==> config.mk <==
export PLATFORM = ihp-sg13g2
export DESIGN_NAME = seq_div_16x8
export DESIGN_NICKNAME = d
export VERILOG_FILES = /design/src/rtl/seq_div_16x8.sv
export SDC_FILE = /design/constraint.sdc
export NUM_CORES = 1
export LEC_CHECK = 0
export ABC_AREA = 0
export BUFFER_PORTS_ARGS = -buffer_cell sg13g2_buf_1
export CAP_MARGIN = 20
export CORE_ASPECT_RATIO = 1.4
export CORE_MARGIN = 20
export CORE_UTILIZATION = 34
export DETAILED_ROUTE_END_ITERATION = 12
export SYNTH_ARGS = -nofsm -noshare
export SYNTH_HDL_FRONTEND = slang
export SYNTH_SLANG_ARGS = --single-unit
==> constraint.sdc <==
create_clock -name clk -period 2.3 [get_ports clk]
set_input_delay 0.115 -clock clk [delete_from_list [all_inputs] [get_ports clk]]
set_output_delay 0.115 -clock clk [all_outputs]
set_load 0.005 [all_outputs]
==> src/rtl/seq_div_16x8.sv <==
// Sequential radix-2 restoring divider: unsigned N_WIDTH-bit dividend over D_WIDTH-bit
// divisor, one quotient bit per clock, with valid/ready handshakes on both sides.
module seq_div_16x8 #(
  parameter int N_WIDTH = 16,
  parameter int D_WIDTH = 8
) (
  input  logic               clk,
  input  logic               rst_n,
  input  logic               in_valid,
  output logic               in_ready,
  input  logic [N_WIDTH-1:0] dividend,
  input  logic [D_WIDTH-1:0] divisor,
  output logic               out_valid,
  input  logic               out_ready,
  output logic [N_WIDTH-1:0] quotient,
  output logic [D_WIDTH-1:0] remainder,
  output logic               div_by_zero
);

  localparam int CNT_W = $clog2(N_WIDTH);

  typedef enum logic [1:0] {IDLE, CALC, DONE} state_t;

  state_t             state;
  logic [N_WIDTH-1:0] shift_q;
  logic [D_WIDTH-1:0] dvsr;
  logic [D_WIDTH-1:0] part_rem;
  logic [CNT_W-1:0]   count;

  logic [D_WIDTH:0]   rem_shift;
  logic               q_bit;
  logic [D_WIDTH-1:0] rem_diff;

  // The partial remainder always stays below the divisor, so once the trial subtraction
  // succeeds the difference fits back into D_WIDTH bits.
  assign rem_shift = {part_rem, shift_q[N_WIDTH-1]};
  assign q_bit     = (rem_shift >= {1'b0, dvsr});
  assign rem_diff  = rem_shift[D_WIDTH-1:0] - dvsr;

  // The dividend register doubles as the quotient register: each cycle it shifts left,
  // and the new quotient bit enters at the LSB.
  always_ff @(posedge clk or negedge rst_n) begin
    if (!rst_n) begin
      state       <= IDLE;
      in_ready    <= 1'b0;
      out_valid   <= 1'b0;
      quotient    <= '0;
      remainder   <= '0;
      div_by_zero <= 1'b0;
      shift_q     <= '0;
      dvsr        <= '0;
      part_rem    <= '0;
      count       <= '0;
    end else begin
      case (state)
        IDLE: begin
          in_ready <= 1'b1;
          if (in_valid && in_ready) begin
            in_ready <= 1'b0;
            shift_q  <= dividend;
            dvsr     <= divisor;
            part_rem <= '0;
            count    <= CNT_W'(N_WIDTH - 1);
            if (divisor == '0) begin
              state       <= DONE;
              out_valid   <= 1'b1;
              quotient    <= '1;
              remainder   <= dividend[D_WIDTH-1:0];
              div_by_zero <= 1'b1;
            end else begin
              state <= CALC;
            end
          end
        end
        CALC: begin
          shift_q  <= {shift_q[N_WIDTH-2:0], q_bit};
          part_rem <= q_bit ? rem_diff : rem_shift[D_WIDTH-1:0];
          if (count == '0) begin
            state <= DONE;
          end else begin
            count <= count - 1'b1;
          end
        end
        DONE: begin
          // First DONE cycle publishes the result; afterwards it is held until taken.
          if (!out_valid) begin
            out_valid   <= 1'b1;
            quotient    <= shift_q;
            remainder   <= part_rem;
            div_by_zero <= 1'b0;
          end else if (out_ready) begin
            out_valid <= 1'b0;
            in_ready  <= 1'b1;
            state     <= IDLE;
          end
        end
        default: state <= IDLE;
      endcase
    end
  end

endmodule
==> ihp-sg13g2_excerpts/config.mk <==
# From ihp-sg13g2/config.mk (excerpt)
# A value set with ?= is a default, which the design's own settings replace.
export DONT_USE_CELLS += \
sg13g2_lgcp_1 \
sg13g2_sighold \
sg13g2_slgcp_1 \
sg13g2_dfrbp_2
export MIN_ROUTING_LAYER    ?= Metal2
export MAX_ROUTING_LAYER    ?= Metal5
==> ihp-sg13g2_excerpts/tech.lef <==
# From ihp-sg13g2/lef/sg13g2_tech.lef (excerpt)
LAYER Metal1
  TYPE ROUTING ;
  DIRECTION HORIZONTAL ;
  PITCH 0.42 ;
  WIDTH 0.16 ;
END Metal1
LAYER Metal2
  TYPE ROUTING ;
  DIRECTION VERTICAL ;
  PITCH 0.48 ;
  WIDTH 0.20 ;
END Metal2
LAYER Metal3
  TYPE ROUTING ;
  DIRECTION HORIZONTAL ;
  PITCH 0.42 ;
  WIDTH 0.20 ;
END Metal3
LAYER Metal4
  TYPE ROUTING ;
  DIRECTION VERTICAL ;
  PITCH 0.48 ;
  WIDTH 0.20 ;
END Metal4
LAYER Metal5
  TYPE ROUTING ;
  DIRECTION HORIZONTAL ;
  PITCH 0.42 ;
  WIDTH 0.20 ;
END Metal5
# From ihp-sg13g2/lef/sg13g2_stdcell.lef (excerpt)
SITE CoreSite
  CLASS CORE ;
  SIZE 0.48 BY 3.78 ;
END CoreSite
==> ihp-sg13g2_excerpts/setRC.tcl <==
# From ihp-sg13g2/setRC.tcl (excerpt)
# Resistance in kohm and capacitance in pF, per um of wire. Final timing uses extracted values instead.
set_layer_rc -layer Metal2 -resistance 2.53519E-03 -capacitance 1.69121E-04
set_layer_rc -layer Metal3 -resistance 1.54329E-03 -capacitance 1.82832E-04
set_layer_rc -layer Metal4 -resistance 6.31424E-04 -capacitance 1.66454E-04
set_layer_rc -layer Metal5 -resistance 6.84051E-04 -capacitance 8.57431E-05
set_wire_rc -signal -resistance 2.07259E-03 -capacitance 1.73072E-04
set_wire_rc -clock -resistance 2.48603E-03 -capacitance 1.44812E-04
==> ihp-sg13g2_excerpts/cells.lib <==
/* An excerpt, not the whole library; the values are those that the flow read. Cells: for some kinds
   of gate, the type with the most instances after synthesis (run 1). It also covers part of the
   worst setup path after layout (run 1). Some of that path's arcs have their delay table, in full.
   Everything else is left out. */
/* ihp-sg13g2/lib/sg13g2_stdcell_typ_1p20V_25C.lib */
library (sg13g2_stdcell_typ_1p20V_25C) {
  delay_model : table_lookup;
  capacitive_load_unit (1,pf);
  leakage_power_unit : "1pW";
  time_unit : "1ns";
  voltage_unit : "1V";
  nom_temperature : 25;
  nom_voltage : 1.2;
  operating_conditions (sg13g2_stdcell_typ_1p20V_25C) {
    process : 1;
    temperature : 25;
    voltage : 1.2;
  }
  lu_table_template (TIMING_DELAY_7x7ds1) {
    variable_1 : input_net_transition;
    variable_2 : total_output_net_capacitance;
  }
  cell (sg13g2_a21oi_1) {
    area : 9.072;
    cell_leakage_power : 114.477;
    pin (Y) {
      direction : "output";
      function : "!((A1*A2)+B1)";
    }
    pin (A1) {
      direction : "input";
      capacitance : 0.00301392;
    }
    pin (A2) {
      direction : "input";
      capacitance : 0.00304949;
    }
    pin (B1) {
      direction : "input";
      capacitance : 0.00287829;
    }
  }
  cell (sg13g2_dfrbpq_1) {
    area : 48.9888;
    cell_leakage_power : 510.516;
    pin (Q) {
      direction : "output";
      function : "IQ";
    }
    pin (CLK) {
      direction : "input";
      capacitance : 0.00276968;
    }
    pin (D) {
      direction : "input";
      capacitance : 0.00141962;
    }
    pin (RESET_B) {
      direction : "input";
      capacitance : 0.00508666;
    }
    ff (IQ,IQN) {
      clear : "RESET_B'";
      clocked_on : "CLK";
      next_state : "D";
    }
  }
  cell (sg13g2_nand2_1) {
    area : 7.2576;
    cell_leakage_power : 81.2456;
    pin (Y) {
      direction : "output";
      function : "!(A*B)";
    }
    pin (A) {
      direction : "input";
      capacitance : 0.00288593;
    }
    pin (B) {
      direction : "input";
      capacitance : 0.00297812;
    }
  }
  cell (sg13g2_nand4_1) {
    area : 10.8864;
    pin (Y) {
      direction : "output";
      function : "!(A*B*C*D)";
      timing () {
        related_pin : "B";
        timing_sense : negative_unate;
        timing_type : combinational;
        cell_fall (TIMING_DELAY_7x7ds1) {
          index_1 ("0.0186, 0.0966, 0.174, 0.3294, 0.6408, 1.263, 2.5074");
          index_2 ("0.001, 0.0234, 0.039, 0.0648, 0.108, 0.18, 0.3");
          values ( \
            "0.0712232, 0.249198, 0.371532, 0.573904, 0.912287, 1.4768, 2.41725", \
            "0.0971045, 0.281225, 0.404159, 0.607289, 0.945852, 1.51009, 2.45048", \
            "0.115536, 0.311595, 0.435433, 0.638403, 0.97753, 1.54208, 2.48256", \
            "0.142168, 0.366828, 0.495835, 0.701153, 1.0408, 1.60588, 2.54714", \
            "0.179651, 0.458491, 0.602686, 0.821321, 1.16821, 1.73442, 2.67545", \
            "0.235331, 0.597597, 0.774187, 1.02576, 1.4034, 1.98936, 2.93715", \
            "0.322433, 0.80121, 1.02814, 1.34115, 1.78887, 2.44142, 3.4374" \
          );
        }
      }
    }
    pin (A) {
      direction : "input";
      capacitance : 0.00287103;
    }
    pin (B) {
      direction : "input";
      capacitance : 0.00301034;
    }
    pin (C) {
      direction : "input";
      capacitance : 0.00302907;
    }
    pin (D) {
      direction : "input";
      capacitance : 0.00299934;
    }
  }
  cell (sg13g2_o21ai_1) {
    area : 9.072;
    cell_leakage_power : 126.64;
    pin (Y) {
      direction : "output";
      function : "!((A1+A2)*B1)";
    }
    pin (A1) {
      direction : "input";
      capacitance : 0.00337155;
    }
    pin (A2) {
      direction : "input";
      capacitance : 0.0033406;
    }
    pin (B1) {
      direction : "input";
      capacitance : 0.00320963;
    }
  }
  cell (sg13g2_or2_2) {
    area : 10.8864;
    pin (X) {
      direction : "output";
      function : "(A+B)";
      timing () {
        related_pin : "A";
        timing_sense : positive_unate;
        timing_type : combinational;
        cell_rise (TIMING_DELAY_7x7ds1) {
          index_1 ("0.0186, 0.0966, 0.174, 0.3294, 0.6408, 1.263, 2.5074");
          index_2 ("0.001, 0.0468, 0.078, 0.1296, 0.216, 0.36, 0.6");
          values ( \
            "0.0665774, 0.138187, 0.181841, 0.253497, 0.373248, 0.57258, 0.9042", \
            "0.108122, 0.1805, 0.224137, 0.295809, 0.415702, 0.615435, 0.946755", \
            "0.136502, 0.211023, 0.254588, 0.326215, 0.44597, 0.645295, 0.977219", \
            "0.177926, 0.256542, 0.299929, 0.371243, 0.490749, 0.68987, 1.02176", \
            "0.236795, 0.324088, 0.367198, 0.438144, 0.557071, 0.75584, 1.08746", \
            "0.316974, 0.418307, 0.462263, 0.532233, 0.650012, 0.848211, 1.17891", \
            "0.418586, 0.544411, 0.594478, 0.661636, 0.780244, 0.976053, 1.30641" \
          );
        }
      }
    }
    pin (A) {
      direction : "input";
      capacitance : 0.00245609;
    }
    pin (B) {
      direction : "input";
      capacitance : 0.00228363;
    }
  }
}
# Yosys cells after proc, flatten, opt, wreduce, memory -nomap -nowiden
# Index checks and enable logic that the tools add are counted.
[word_totals]
out_inout_bits = 27
ff_bits = 65
in_bits = 28
word_cells = 68
[classes]
reduce_logical = 13
n_mux = 33
n_lt_le_gt_ge = 1
n_eq_ne = 9
add_sub_neg = 2
[ops]
columns = ["op", "n"]
rows = [
  ["2-to-1 mux 16 bit", 4],
  ["case mux 16 bit (2 select lines)", 2],
  ["2-to-1 mux 8 bit", 5],
  ["case mux 8 bit (2 select lines)", 2],
  ["!= test 2 bit (second input constant)", 7],
  ["2-to-1 mux 2 bit", 5],
  [">= comparator 9 x 8 -> 1 bit", 1],
  ["AND reduction 3 bit", 3],
  ["logical NOT 8 bit", 1],
  ["2-to-1 mux 1 bit", 8],
  ["2-to-1 mux 4 bit", 2],
  ["case mux 4 bit (2 select lines)", 1],
  ["AND reduction 4 bit", 2],
  ["subtractor 8 bit", 1],
  ["case mux 1 bit (2 select lines)", 3],
  ["case mux 2 bit (3 select lines)", 1],
  ["logical NOT 4 bit", 1],
  ["AND reduction 2 bit", 2],
  ["nonzero test 2 bit", 2],
  ["subtractor 4 x 1 -> 4 bit (second input constant)", 1],
  ["equality test 2 x 1 -> 1 bit (second input constant)", 1],
  ["equality test 2 bit (second input constant)", 1],
  ["logical NOT 2 bit", 1],
  ["logical AND 1 bit", 1],
]

# Depth between registers and ports, before layout
# Gate-level depths: netlist (run 1).
[depth]
depth_word = 4
ltp_mapped = 8
mapped_depth_nobuf = 7

# Least setup slack after synthesis (run 1)
# Ideal clock, no wire load.
[synth_timing]
kind = "register to register"
startpoint = "register part_rem[1]"
endpoint = "register shift_q[0]"
required_time_ns = 2.178
n_path_buf = 1
setup_slack_ns = 0.987
synth_period_minus_slack_ns = 1.313
arrival_ns = 1.191
stages_incl_launch_ff = 9
cell_sequence = "dfrbpq_1 > nand2b_2 > and3_1 > or4_1 > a221oi_1 > buf_2 > or2_2 > a21oi_1 > mux2_1"
[synth_via]
elab_chain_cells = 2
[synth_rtl]
columns = ["item", "line", "text"]
rows = [
  ["from (decl)", "27", "logic [D_WIDTH-1:0] part_rem;"],
  ["from (signal assigned)", "77", "part_rem <= q_bit ? rem_diff : rem_shift[D_WIDTH-1:0];"],
  [">= comparator 9 x 8 -> 1 bit", "37", "assign q_bit = (rem_shift >= {1'b0, dvsr});"],
  ["case mux 16 bit (2 select lines)", "55", "case (state)"],
  ["to (signal assigned)", "60", "shift_q <= dividend;"],
  ["to (signal assigned)", "76", "shift_q <= {shift_q[N_WIDTH-2:0], q_bit};"],
  ["to (decl)", "25", "logic [N_WIDTH-1:0] shift_q;"],
]
# No other way between the ends.
# A chain may end at the register's enable or synchronous reset.

# Worst setup path after layout (run 1)
[layout_timing]
startpoint = "register part_rem[1]"
endpoint = "register part_rem[6]"
[layout_via]
elab_chain_cells = 3
word_cells_on_any_way = 4
cone_classes = "add/sub (1); order compare (1); mux (2)"
[layout_rtl]
columns = ["item", "line"]
rows = [
  ["subtractor 8 bit / >= comparator 9 x 8 -> 1 bit (equally long branches)", "38, 37"],
  ["2-to-1 mux 8 bit *", "77"],
  ["case mux 8 bit (2 select lines) *", "55"],
]
# Every way passes the cells marked *; elsewhere a longest branch is shown, timed or not.

# Cells and area after synthesis (run 1), for the excerpt's cell types
[synth_cell_usage]
columns = ["lib_cell", "n", "total_area_um2"]
rows = [
  ["o21ai_1", 68, 616.9],
  ["dfrbpq_1", 65, 3184.3],
  ["a21oi_1", 39, 353.8],
  ["nand2_1", 33, 239.5],
  ["nand4_1", 2, 21.8],
  ["or2_2", 1, 10.9],
  ["other types (28)", 168, 1654.7],
  ["all cells", 376, 6081.8],
]

# Slew, load and delay along the final worst setup path (run 1)
# Extracted parasitics: loads include the wires, and delays are computed at the effective capacitance, not at the whole load.
[layout_launch]
kind = "register to register"
launch_clk_at_ns = 0.2914
[layout_path_arcs]
columns = ["lib_cell", "arc", "edges", "input_wire_delay_ns", "input_slew_ns", "output_load_pF", "arc_delay_ns", "t_out_ns"]
rows = [
  ["dfrbpq_1", "CLK -> Q", "rise -> fall", 0.0000, 0.0263, 0.0381, 0.2451, 0.5365],
  ["nand2b_2", "A_N -> Y", "fall -> fall", 0.0006, 0.1218, 0.0115, 0.1548, 0.6918],
  ["and3_1", "C -> X", "fall -> fall", 0.0001, 0.0629, 0.0129, 0.1224, 0.8143],
  ["or4_1", "C -> X", "fall -> fall", 0.0001, 0.0510, 0.0120, 0.2196, 1.0340],
  ["a221oi_1", "A2 -> Y", "fall -> rise", 0.0001, 0.0699, 0.0289, 0.3871, 1.4212],
  ["or2_2", "A -> X", "rise -> rise", 0.0002, 0.4110, 0.0237, 0.2333, 1.6547],
  ["or3_1", "A -> X", "rise -> rise", 0.0002, 0.0708, 0.0040, 0.1010, 1.7559],
  ["nand4_1", "B -> Y", "rise -> fall", 0.0000, 0.0318, 0.0022, 0.0850, 1.8409],
]
[layout_capture]
arrival_ns = 1.8409
required_time_ns = 2.4553
setup_slack_ns = 0.6144

==> results of run 1 <==
[power by group]
group	internal [mW]	switching, mW	total, mW
clock	1.06	0.422	1.48
sequential	2.24	0.260	2.50
combinational	0.620	0.789	1.41
[metal layers]
metal | routed length, um | part of all wire | vias up
Metal3 | 4820 | 0.40 | 61
Metal4 | 374 | 0.031 | 3
Metal2 | 6710 | 0.56 | 1241
Metal1 | - | - | 1538
Metal5 | 35 | 0.0029 | -
[cell usage after synthesis, drive strengths merged, types with 4 or more instances]
cell type,count
a21o,4
a21oi,39
a221oi,5
and2,27
and3,5
buf,18
dfrbpq,65
inv,26
mux2,11
nand2,34
nand2b,9
nand3,4
nor2,21
nor2b,7
nor3,7
nor4,5
o21ai,68
or2,4
xnor2,8
[stage by stage]
stage               setup slack, ns  hold WS [ns]  cells  power [mW]   util
CTS                           0.620       0.00853    478        5.45  0.423
floorplan                     0.987         0.212    376        3.48      -
global route                  0.464       0.00500    478        5.72  0.423
detailed placement            0.534         0.290    446        3.95  0.376
finish                        0.614        0.0281    478        5.39  0.423
global placement              0.585         0.286    446        3.91  0.376
[cells by family (layout without fill, tap and decap cells)]
kind of cell / after synthesis / count (layout) / share of synthesized area
compound gates: 117 / 117 / 0.182
xor+xnor: 9 / 9 / 0.0215
buf+inv: 44 / 146 / 0.0483
flops: 65 / 65 / 0.524
mux: 11 / 11 / 0.0328
simple gates: 130 / 130 / 0.192
[worst max path at each step]
stage | from | endpoint | slack, ns | depth (start not counted)
after floorplan | part_rem[1]$_DFFE_PN0P_ | shift_q[0]$_DFFE_PN0P_ | 0.99 | 8
after global placement | divisor[2] | quotient[13]$_DFFE_PN0P_ | 0.58 | 10
after detailed placement | divisor[2] | remainder[6]$_DFFE_PN0P_ | 0.53 | 10
after CTS | shift_q[15]$_DFFE_PN0P_ | part_rem[6]$_DFFE_PN0P_ | 0.62 | 7
after global routing | part_rem[1]$_DFFE_PN0P_ | part_rem[6]$_DFFE_PN0P_ | 0.46 | 7
final | part_rem[1]$_DFFE_PN0P_ | part_rem[6]$_DFFE_PN0P_ | 0.61 | 7
[final cells by class]
cell class                      count  area, um^2
Clock buffer                       17         749
Clock inverter                     15        81.6
Fill cell                        1084       10100
Inverter                           26         142
Multi-Input combinational cell    267        2600
Sequential cell                    65        3180
Timing Repair Buffer               88         642
[worst max-delay path, cell delays in order, from the launching register on]
cell and delay (ns):
sg13g2_dfrbpq_1 0.25, sg13g2_nand2b_2 0.15, sg13g2_and3_1 0.12, sg13g2_or4_1 0.22, sg13g2_a221oi_1 0.39, sg13g2_or2_2 0.23, sg13g2_or3_1 0.10, sg13g2_nand4_1 0.08
[registers in the layout (all words and copies together) (netlist names)]
signal	count
in_ready	1
out_valid	1
count	4
part_rem	8
quotient	16
remainder	8
dvsr	8
div_by_zero	1
shift_q	16
state	2
==> run summary, run 1 <==
## Global route
• overflow left after global routing: 0
• busiest grt layer: Metal2
• via count of the first global-routing pass: 2961
• GR Util Metal2: 0.155
• GR Layer Usage Metal4: 0
• initial antenna violation count: 0
• first-pass GRT wire length: 19100 um
• total track usage: 0.0569
• Metal3 capacity usage during global routing: 0.0814
• largest net degree at the start of global routing: 17

## Clock network
• CTS buffer count: 17
• CTS tree: built
• count of hold buffers inserted by post-cts repair: 0
• H-tree lvl count: 4
• CTS clk-pin slew, worst paths: 0.03 ns
• TritonCTS sink count: 65
• worst-skew pair later-pin latency: 0.29 ns
• buffer depth of the longest clock path: 2
• number of resized instances in the post-cts repair step: 0
• master cell of the clock root buffer: sg13g2_buf_8
• Setup Buffers After CTS: 0

## Setup path
• Req. time, crit path: 2.46 ns
• launch point of the worst reg-to-reg path: part_rem[1]$_DFFE_PN0P_
• CP Launch Type: register
• number of cell instances on the worst register-to-register path: 7
• worst setup slack for register-to-register paths: 0.61 ns
• worst setup path class: reg2reg
• critical-path maximum fanout: 7
• CP Data Arrival Time: 1.84 ns
• end of the worst register-to-register path: part_rem[6]$_DFFE_PN0P_
• kind of end point of the critical path: register

## Detailed routing
• number of nets with antenna violations after detailed routing: 0
• DRC viols: 0
• final routed wire length divided by cell count: 25.0 um
• via count of the routed design: 2843
• count of routing violations after the opening detailed-route iteration: 131
• via density per instance: 5.95
• routed wire length: 11900 um
• number of optimization iterations in the first detailed-route pass: 4

## STA
• final slew viol count: 0
• post-route fraction of the period consumed by the critical path: 0.733
• Tightest Pin Transition: 0.419 ns
• final-report hold violation count: 0
• max-fanout violation count: 1
• tightest slew margin relative to the limit: 0.833
• Fin Setup TNS: 0 ns
• setup repair after global routing missed its margin: no
• Setup Skew: 0.00950 ns
• Peak Freq: 593 MHz
• min cycle time layout: 1.69 ns
• count of endpoints failing setup in the final report: 0

## Power and ir drop
• ratio of total power to cell area: 728 nW/um^2
• IR drop worst, VDD: 8.21 mV
• leakage component of the power: 671 nW

## Synth
• number of synthesized register bits: 65
• cell type contributing the most total cell area after synthesis: sg13g2_dfrbpq_1
• top_reg_cell synth: sg13g2_dfrbpq_1
• biggest area contributors in the synthesized netlist: sg13g2_dfrbpq_1 52%, sg13g2_o21ai_1 10%, sg13g2_a21oi_1 5.8%, sg13g2_and2_1 4.0%, sg13g2_nand2_1 3.9%
• synthesized netlist net count: 404
• gate count of the mapped netlist: 376
• cell area after synthesis: 6080 um^2
• mean instance size in the synthesized netlist: 16.2 um^2
• share of the yosys chip area belonging to registers: 0.524
• proportion of netlist area held by the largest area contributor: 0.524
• total number of yosys warnings: 1
• count of different cell masters after synthesis: 34

## Die
• number of tapcells: 0
• number of core rows: 41
• height of the chip: 198 um
• area of the die: 30300 um^2
• area of the core: 17500 um^2
• starting utilization of the core area: 0.348
• overall die width: 153 um
• Top-Level Pins: 55

## Finish
• proportion of layout cells with a drive suffix above 1: 0.0586
• number of nets in the layout: 493
• number of antenna cells inserted: 0
• area added between synthesis and finish: 21.7%
• Post-Layout Inst Area: 7400 um^2
• leading cell types in the layout, fill and taps excluded: 86 x sg13g2_buf_1, 68 x sg13g2_o21ai_1, 65 x sg13g2_dfrbpq_1, 41 x sg13g2_inv_1, 39 x sg13g2_a21oi_1
• leading cell type in the layout, fill and taps excluded: sg13g2_buf_1

## Worst hold path
• beginning of the worst hold path: divisor[6]
• Hold WC Path Type: in2reg
• worst hold path cell count: 2
• endpoint with the worst hold slack: dvsr[6]$_DFFE_PN0P_

## Place
• standard cell area after detailed placement: 6570 um^2
• global placement routability congestion: 0.497
• number of input and output port buffers inserted: 54
• half-perimeter wire length after placement: 9610 um

## Run status
• run status: complete, but fails checks
• failing checks: fanout limit

## Job
• number of max-cap violations: 0

No activity file was read; power rests on OpenSTA's default activity.
==> run 2, diff against run 1 <==
==> constraint.sdc (replaced) <==
create_clock -name clk -period 1.6 [get_ports clk]
set_input_delay 0.08 -clock clk [delete_from_list [all_inputs] [get_ports clk]]
set_output_delay 0.08 -clock clk [all_outputs]
set_load 0.005 [all_outputs]
==> run summary, run 2 (synthesis results as in run 1) <==
## Run status
• run status: complete, but fails checks
• failing checks: fanout limit

## Clock network
• TritonCTS sink count: 65, unchanged
• CTS clk-pin slew, worst paths: 0.03 ns, about the same
• Setup Buffers After CTS: 0, unchanged
• CTS tree: built
• worst-skew pair later-pin latency: 0.29 ns, about the same
• H-tree lvl count: 4, unchanged
• CTS buffer count: 17, unchanged
• master cell of the clock root buffer: sg13g2_buf_8
• buffer depth of the longest clock path: 2, unchanged

## Finish
• leading cell types in the layout, fill and taps excluded: 95 x sg13g2_buf_1, 68 x sg13g2_o21ai_1, 65 x sg13g2_dfrbpq_1, 41 x sg13g2_inv_1, 39 x sg13g2_a21oi_1
• leading cell type in the layout, fill and taps excluded: sg13g2_buf_1
• number of nets in the layout: 519, +5.3%
• leading registers by flop count: quotient x16, shift_q x16
• Post-Layout Inst Area: 7730 um^2, +4.4%
• number of antenna cells inserted: 0, unchanged
• proportion of layout cells with a drive suffix above 1: 0.0655, +0.00690
• area added between synthesis and finish: 27.1%

## Detailed routing
• count of routing violations after the opening detailed-route iteration: 155, +18%
• final routed wire length divided by cell count: 24.1 um, -3.4%
• Metal2 WL: 6770 um, +0.92%
• length of routed Metal3 wiring: 4900 um, +1.5%
• Metal4 wire length: 500 um, +34%
• via count of the routed design: 2987, +5.1%
• via density per instance: 5.93, -0.35%
• DRC viols: 0, unchanged
• number of optimization iterations in the first detailed-route pass: 4, unchanged
• number of nets with antenna violations after detailed routing: 0, unchanged
• routed wire length: 12200 um, +1.9%

## Power and ir drop
• Total Power: 7.84 mW, +45%
• leakage component of the power: 656 nW, -2.2%
• IR drop worst, VDD: 20.4 mV, +150%
• ratio of total power to cell area: 1010 nW/um^2, +39%

## STA
• post-route fraction of the period consumed by the critical path: 0.931
• final slew viol count: 0, unchanged
• Tightest Pin Transition: 0.378 ns, -0.0413 ns
• Peak Freq: 672 MHz
• tightest slew margin relative to the limit: 0.849, +0.0165
• final-report hold violation count: 0, unchanged
• Fin Setup TNS: 0 ns, unchanged
• setup repair after global routing missed its margin: no
• count of endpoints failing setup in the final report: 0, unchanged
• min cycle time layout: 1.49 ns
• Worst Setup Slack, final: 0.111 ns, -0.504 ns
• max-fanout violation count: 1, unchanged
• Setup Skew: 0.00965 ns, +0.000145 ns

## Global route
• overflow left after global routing: 0, unchanged
• first-pass GRT wire length: 19200 um, +0.23%
• total track usage: 0.0565, -0.000393
• via count of the first global-routing pass: 2980, +0.64%
• largest net degree at the start of global routing: 17, unchanged
• initial antenna violation count: 0, unchanged

## Setup path
• CP Launch Type: input pin
• kind of end point of the critical path: register
• worst setup path class: in2reg
• Req. time, crit path: 1.77 ns, -0.69 ns
• critical-path maximum fanout: 8, +1
• CP Data Arrival Time: 1.66 ns, -0.18 ns

## Die
• Top-Level Pins: 55, unchanged
• number of tapcells: 0, unchanged
• area of the die: 30300 um^2, unchanged
• area of the core: 17500 um^2, unchanged
• height of the chip: 198 um, unchanged
• starting utilization of the core area: 0.348, unchanged
• number of core rows: 41, unchanged
• overall die width: 153 um, unchanged

## Place
• number of input and output port buffers inserted: 54, unchanged
• standard cell area after detailed placement: 6700 um^2, +1.9%
• Setup WS pre-CTS: 0.164 ns, -0.370 ns
• global placement routability congestion: 0.494, -0.58%
• half-perimeter wire length after placement: 9790 um, +1.9%

## Worst hold path
• Hold WC Path Type: in2reg

## Job
• number of max-cap violations: 0, unchanged

## run 2: area by class of cell
class | instances | area, um^2
Clock buffer | 17 | 749
Clock inverter | 15 | 81.6
Fill cell | 1066 | 9750
Inverter | 26 | 142
Multi-Input combinational cell | 267 | 2600
Sequential cell | 65 | 3180
Timing Repair Buffer | 114 | 969
## run 2: final timing paths
path | from | to | slack (ns) | cells after the start
setup / recovery | divisor[2] | quotient[11]$_DFFE_PN0P_ | 0.11 | 12
hold / removal | dividend[11] | shift_q[11]$_DFFE_PN0P_ | 0.01 | 3
setup reg to reg | dvsr[0]$_DFFE_PN0P_ | shift_q[0]$_DFFE_PN0P_ | 0.13 | 8
hold reg to reg | quotient[0]$_DFFE_PN0P_ | quotient[0]$_DFFE_PN0P_ | 0.30 | 2
max in group asynchronous | rst_n | shift_q[8]$_DFFE_PN0P_ | 1.04 | 3
min in group asynchronous | rst_n | count[2]$_DFFE_PN0P_ | 0.19 | 2
## run 2: worst max-delay path: stages
cell	delay, ns
sg13g2_dlygate4sd3_1	0.36
sg13g2_buf_1	0.08
sg13g2_nor4_1	0.16
sg13g2_buf_1	0.12
sg13g2_and2_1	0.12
sg13g2_nand3_1	0.12
sg13g2_mux2_1	0.16
sg13g2_nor2_2	0.09
sg13g2_buf_8	0.10
sg13g2_buf_1	0.14
sg13g2_o21ai_1	0.08
sg13g2_o21ai_1	0.04
## run 2: stage by stage
step	util	hold WS, ns	instances
floorplan	-	0.177	376
global placement	0.383	0.283	460
detailed placement	0.383	0.286	460
CTS	0.441	0.000558	503
global route	0.442	0.00353	504
finish	0.442	0.00955	504
## run 2: per-layer routing
metal,GRT usage,vias to the layer above,share of wire
Metal5,0,-,0
Metal4,0,0,0.041
Metal3,0.0794,85,0.40
Metal2,0.156,1320,0.56
Metal1,-,1582,-
## run 2: report_power, final
part / total, mW / internal [mW] / switching [mW]
Combinational: 2.15 / 0.950 / 1.20
Sequential: 3.56 / 3.22 / 0.339
Clock: 2.13 / 1.52 / 0.612
Total: 7.84 / 5.70 / 2.15
## run 2: timing repair
action,4_1_cts,5_1_grt
hold buffers,11,1
endpoints found under the hold margin,11,1
gates resized for setup,0,1
endpoints found under the setup margin,0,1
==> run 3, diff against run 2 <==
--- a/config.mk
+++ b/config.mk
@@ -6,7 +6,7 @@
 export NUM_CORES = 1
 export LEC_CHECK = 0
 export ABC_AREA = 0
-export BUFFER_PORTS_ARGS = -buffer_cell sg13g2_buf_1
+export BUFFER_PORTS_ARGS = -buffer_cell sg13g2_buf_2
 export CAP_MARGIN = 20
 export CORE_ASPECT_RATIO = 1.4
 export CORE_MARGIN = 20
==> run summary, run 3 (synthesis results as in run 1) <==
## Clock network
• TritonCTS sink count: 65, unchanged
• CTS clk-pin slew, worst paths: 0.03 ns, about the same
• worst-skew pair later-pin latency: 0.30 ns, about the same
• H-tree lvl count: 4, unchanged
• buffer depth of the longest clock path: 2, unchanged
• master cell of the clock root buffer: sg13g2_buf_8
• CTS tree: built
• Setup Buffers After CTS: 0, unchanged
• CTS buffer count: 17, unchanged

## Place
• standard cell area after detailed placement: 6840 um^2, +2.1%
• number of instances in the placed design: 461, +0.22%
• global placement routability congestion: 0.494, about the same
• Setup WS pre-CTS: -0.0254 ns, -0.190 ns
• half-perimeter wire length after placement: 9630 um, -1.7%
• number of input and output port buffers inserted: 54, unchanged

## Die
• overall die width: 153 um, unchanged
• height of the chip: 198 um, unchanged
• number of core rows: 41, unchanged
• number of tapcells: 0, unchanged
• starting utilization of the core area: 0.348, unchanged
• area of the die: 30300 um^2, unchanged
• Top-Level Pins: 55, unchanged
• area of the core: 17500 um^2, unchanged

## Worst hold path
• Hold WC Path Type: in2reg

## STA
• max-fanout violation count: 1, unchanged
• Tightest Pin Transition: 0.351 ns, -0.0263 ns
• Worst Setup Slack, final: 0.127 ns, +0.0164 ns
• Peak Freq: 679 MHz, +1.1%
• final-report hold violation count: 0, unchanged
• setup repair after global routing missed its margin: no
• Setup Skew: 0.0103 ns, +0.000635 ns
• final slew viol count: 0, unchanged
• post-route fraction of the period consumed by the critical path: 0.920, -0.0103
• count of endpoints failing setup in the final report: 0, unchanged
• tightest slew margin relative to the limit: 0.860, +0.0105
• minimum hold slack: 0.0130 ns, +0.00340 ns
• min cycle time layout: 1.47 ns, -0.0164 ns
• Fin Setup TNS: 0 ns, unchanged

## Finish
• number of nets in the layout: 524, +0.96%
• leading registers by flop count: quotient x16, shift_q x16
• Sequential cell area: 3180 um^2, unchanged
• area added between synthesis and finish: 30.6%
• proportion of layout cells with a drive suffix above 1: 0.177, +0.111
• Final Instance Count excl. Fillers: 509, +0.99%
• area taken by multi-input logic gates: 2610 um^2, +0.42%
• number of antenna cells inserted: 0, unchanged
• leading cell types in the layout, fill and taps excluded: 68 x sg13g2_o21ai_1, 65 x sg13g2_dfrbpq_1, 59 x sg13g2_buf_2, 41 x sg13g2_inv_1, 40 x sg13g2_buf_1
• leading cell type in the layout, fill and taps excluded: sg13g2_o21ai_1
• layout filler cell count: 1061, -0.47%
• Post-Layout Inst Area: 7940 um^2, +2.8%

## Run status
• run status: complete, but fails checks
• failing checks: fanout limit

## Job
• number of max-cap violations: 0, unchanged

## Global route
• via count of the first global-routing pass: 3062, +2.8%
• first-pass GRT wire length: 19600 um, +2.3%
• total track usage: 0.0578, +0.00138
• initial antenna violation count: 0, unchanged
• largest net degree at the start of global routing: 17, unchanged
• overflow left after global routing: 0, unchanged

## Power and ir drop
• IR drop worst, VDD: 15.7 mV, -23%
• ratio of total power to cell area: 1000 nW/um^2, -1.4%
• leakage component of the power: 649 nW, -1.1%

## Detailed routing
• via count of the routed design: 2932, -1.8%
• number of nets with antenna violations after detailed routing: 0, unchanged
• routed wire length: 12500 um, +2.3%
• count of routing violations after the opening detailed-route iteration: 126, -19%
• Metal2 WL: 7150 um, +5.6%
• length of routed Metal3 wiring: 5060 um, +3.3%
• via density per instance: 5.76, -2.8%
• Metal4 wire length: 239 um, -52%
• final routed wire length divided by cell count: 24.5 um, +1.3%
• number of optimization iterations in the first detailed-route pass: 4, unchanged
• DRC viols: 0, unchanged

## Setup path
• CP Launch Type: input pin
• worst setup path class: in2reg
• kind of end point of the critical path: register
• critical-path maximum fanout: 8, unchanged
• Req. time, crit path: 1.77 ns, about the same
• CP Data Arrival Time: 1.64 ns, -0.02 ns

run 3: changes by cell type in the layout (fill, tap and decap cells not counted):
cell	before	now
sg13g2_dlygate4sd3_1	12	16
sg13g2_buf_1	95	40
sg13g2_buf_2	5	59
sg13g2_buf_8	2	4
sg13g2_nor4_1	5	4
sg13g2_nor4_2	0	1
run 3: worst max-delay path: stages:
cell and delay, ns:
sg13g2_dlygate4sd3_1 0.36, sg13g2_buf_2 0.08, sg13g2_nor4_2 0.16, sg13g2_and2_1 0.15, sg13g2_nand3_1 0.12, sg13g2_mux2_1 0.16
sg13g2_nor2_2 0.09, sg13g2_buf_8 0.11, sg13g2_buf_8 0.07, sg13g2_buf_2 0.11, sg13g2_buf_1 0.10, sg13g2_o21ai_1 0.06
run 3: area by class of cell:
class | count | area share
Clock inverter | 15 | 0.0103
Timing Repair Buffer | 119 | 0.148
Sequential cell | 65 | 0.401
Inverter | 26 | 0.0178
Clock buffer | 17 | 0.0943
Multi-Input combinational cell | 267 | 0.329
run 3: power by group:
group	switching [mW]	internal [mW]
Sequential	0.354	3.22
Clock	0.615	1.52
Combinational	1.19	1.04
Total	2.16	5.78
run 3: final timing paths:
| check | startpoint | end | slack, ns | cells after the start |
|---|---|---|---|---|
| worst max-delay path | divisor[6] | quotient[10]$_DFFE_PN0P_ | 0.13 | 12 |
| worst min-delay path | dividend[7] | shift_q[7]$_DFFE_PN0P_ | 0.01 | 3 |
| worst max register to register | dvsr[0]$_DFFE_PN0P_ | part_rem[2]$_DFFE_PN0P_ | 0.15 | 8 |
| worst min register to register | quotient[5]$_DFFE_PN0P_ | quotient[5]$_DFFE_PN0P_ | 0.30 | 2 |
| max in group asynchronous | rst_n | part_rem[6]$_DFFE_PN0P_ | 1.02 | 3 |
| min in group asynchronous | rst_n | remainder[5]$_DFFE_PN0P_ | 0.03 | 1 |
run 3: metal layers:
layer / track usage / up-vias / share of wire
Metal5: 0 / - / 0
Metal4: 0 / 0 / 0.019
Metal3: 0.0824 / 40 / 0.41
Metal2: 0.159 / 1295 / 0.57
Metal1: - / 1597 / -
run 3: stage by stage:
stage	power, mW	util
floorplan	5.00	-
global placement	5.74	0.390
detailed placement	5.80	0.391
CTS	7.99	0.453
global route	8.40	0.454
finish	7.94	0.454
run 3: what timing repair did:
action,CTS,global route
gates resized for setup,0,3
endpoints found under the setup margin,0,10
endpoints found under the hold margin,15,1
hold buffers,15,1
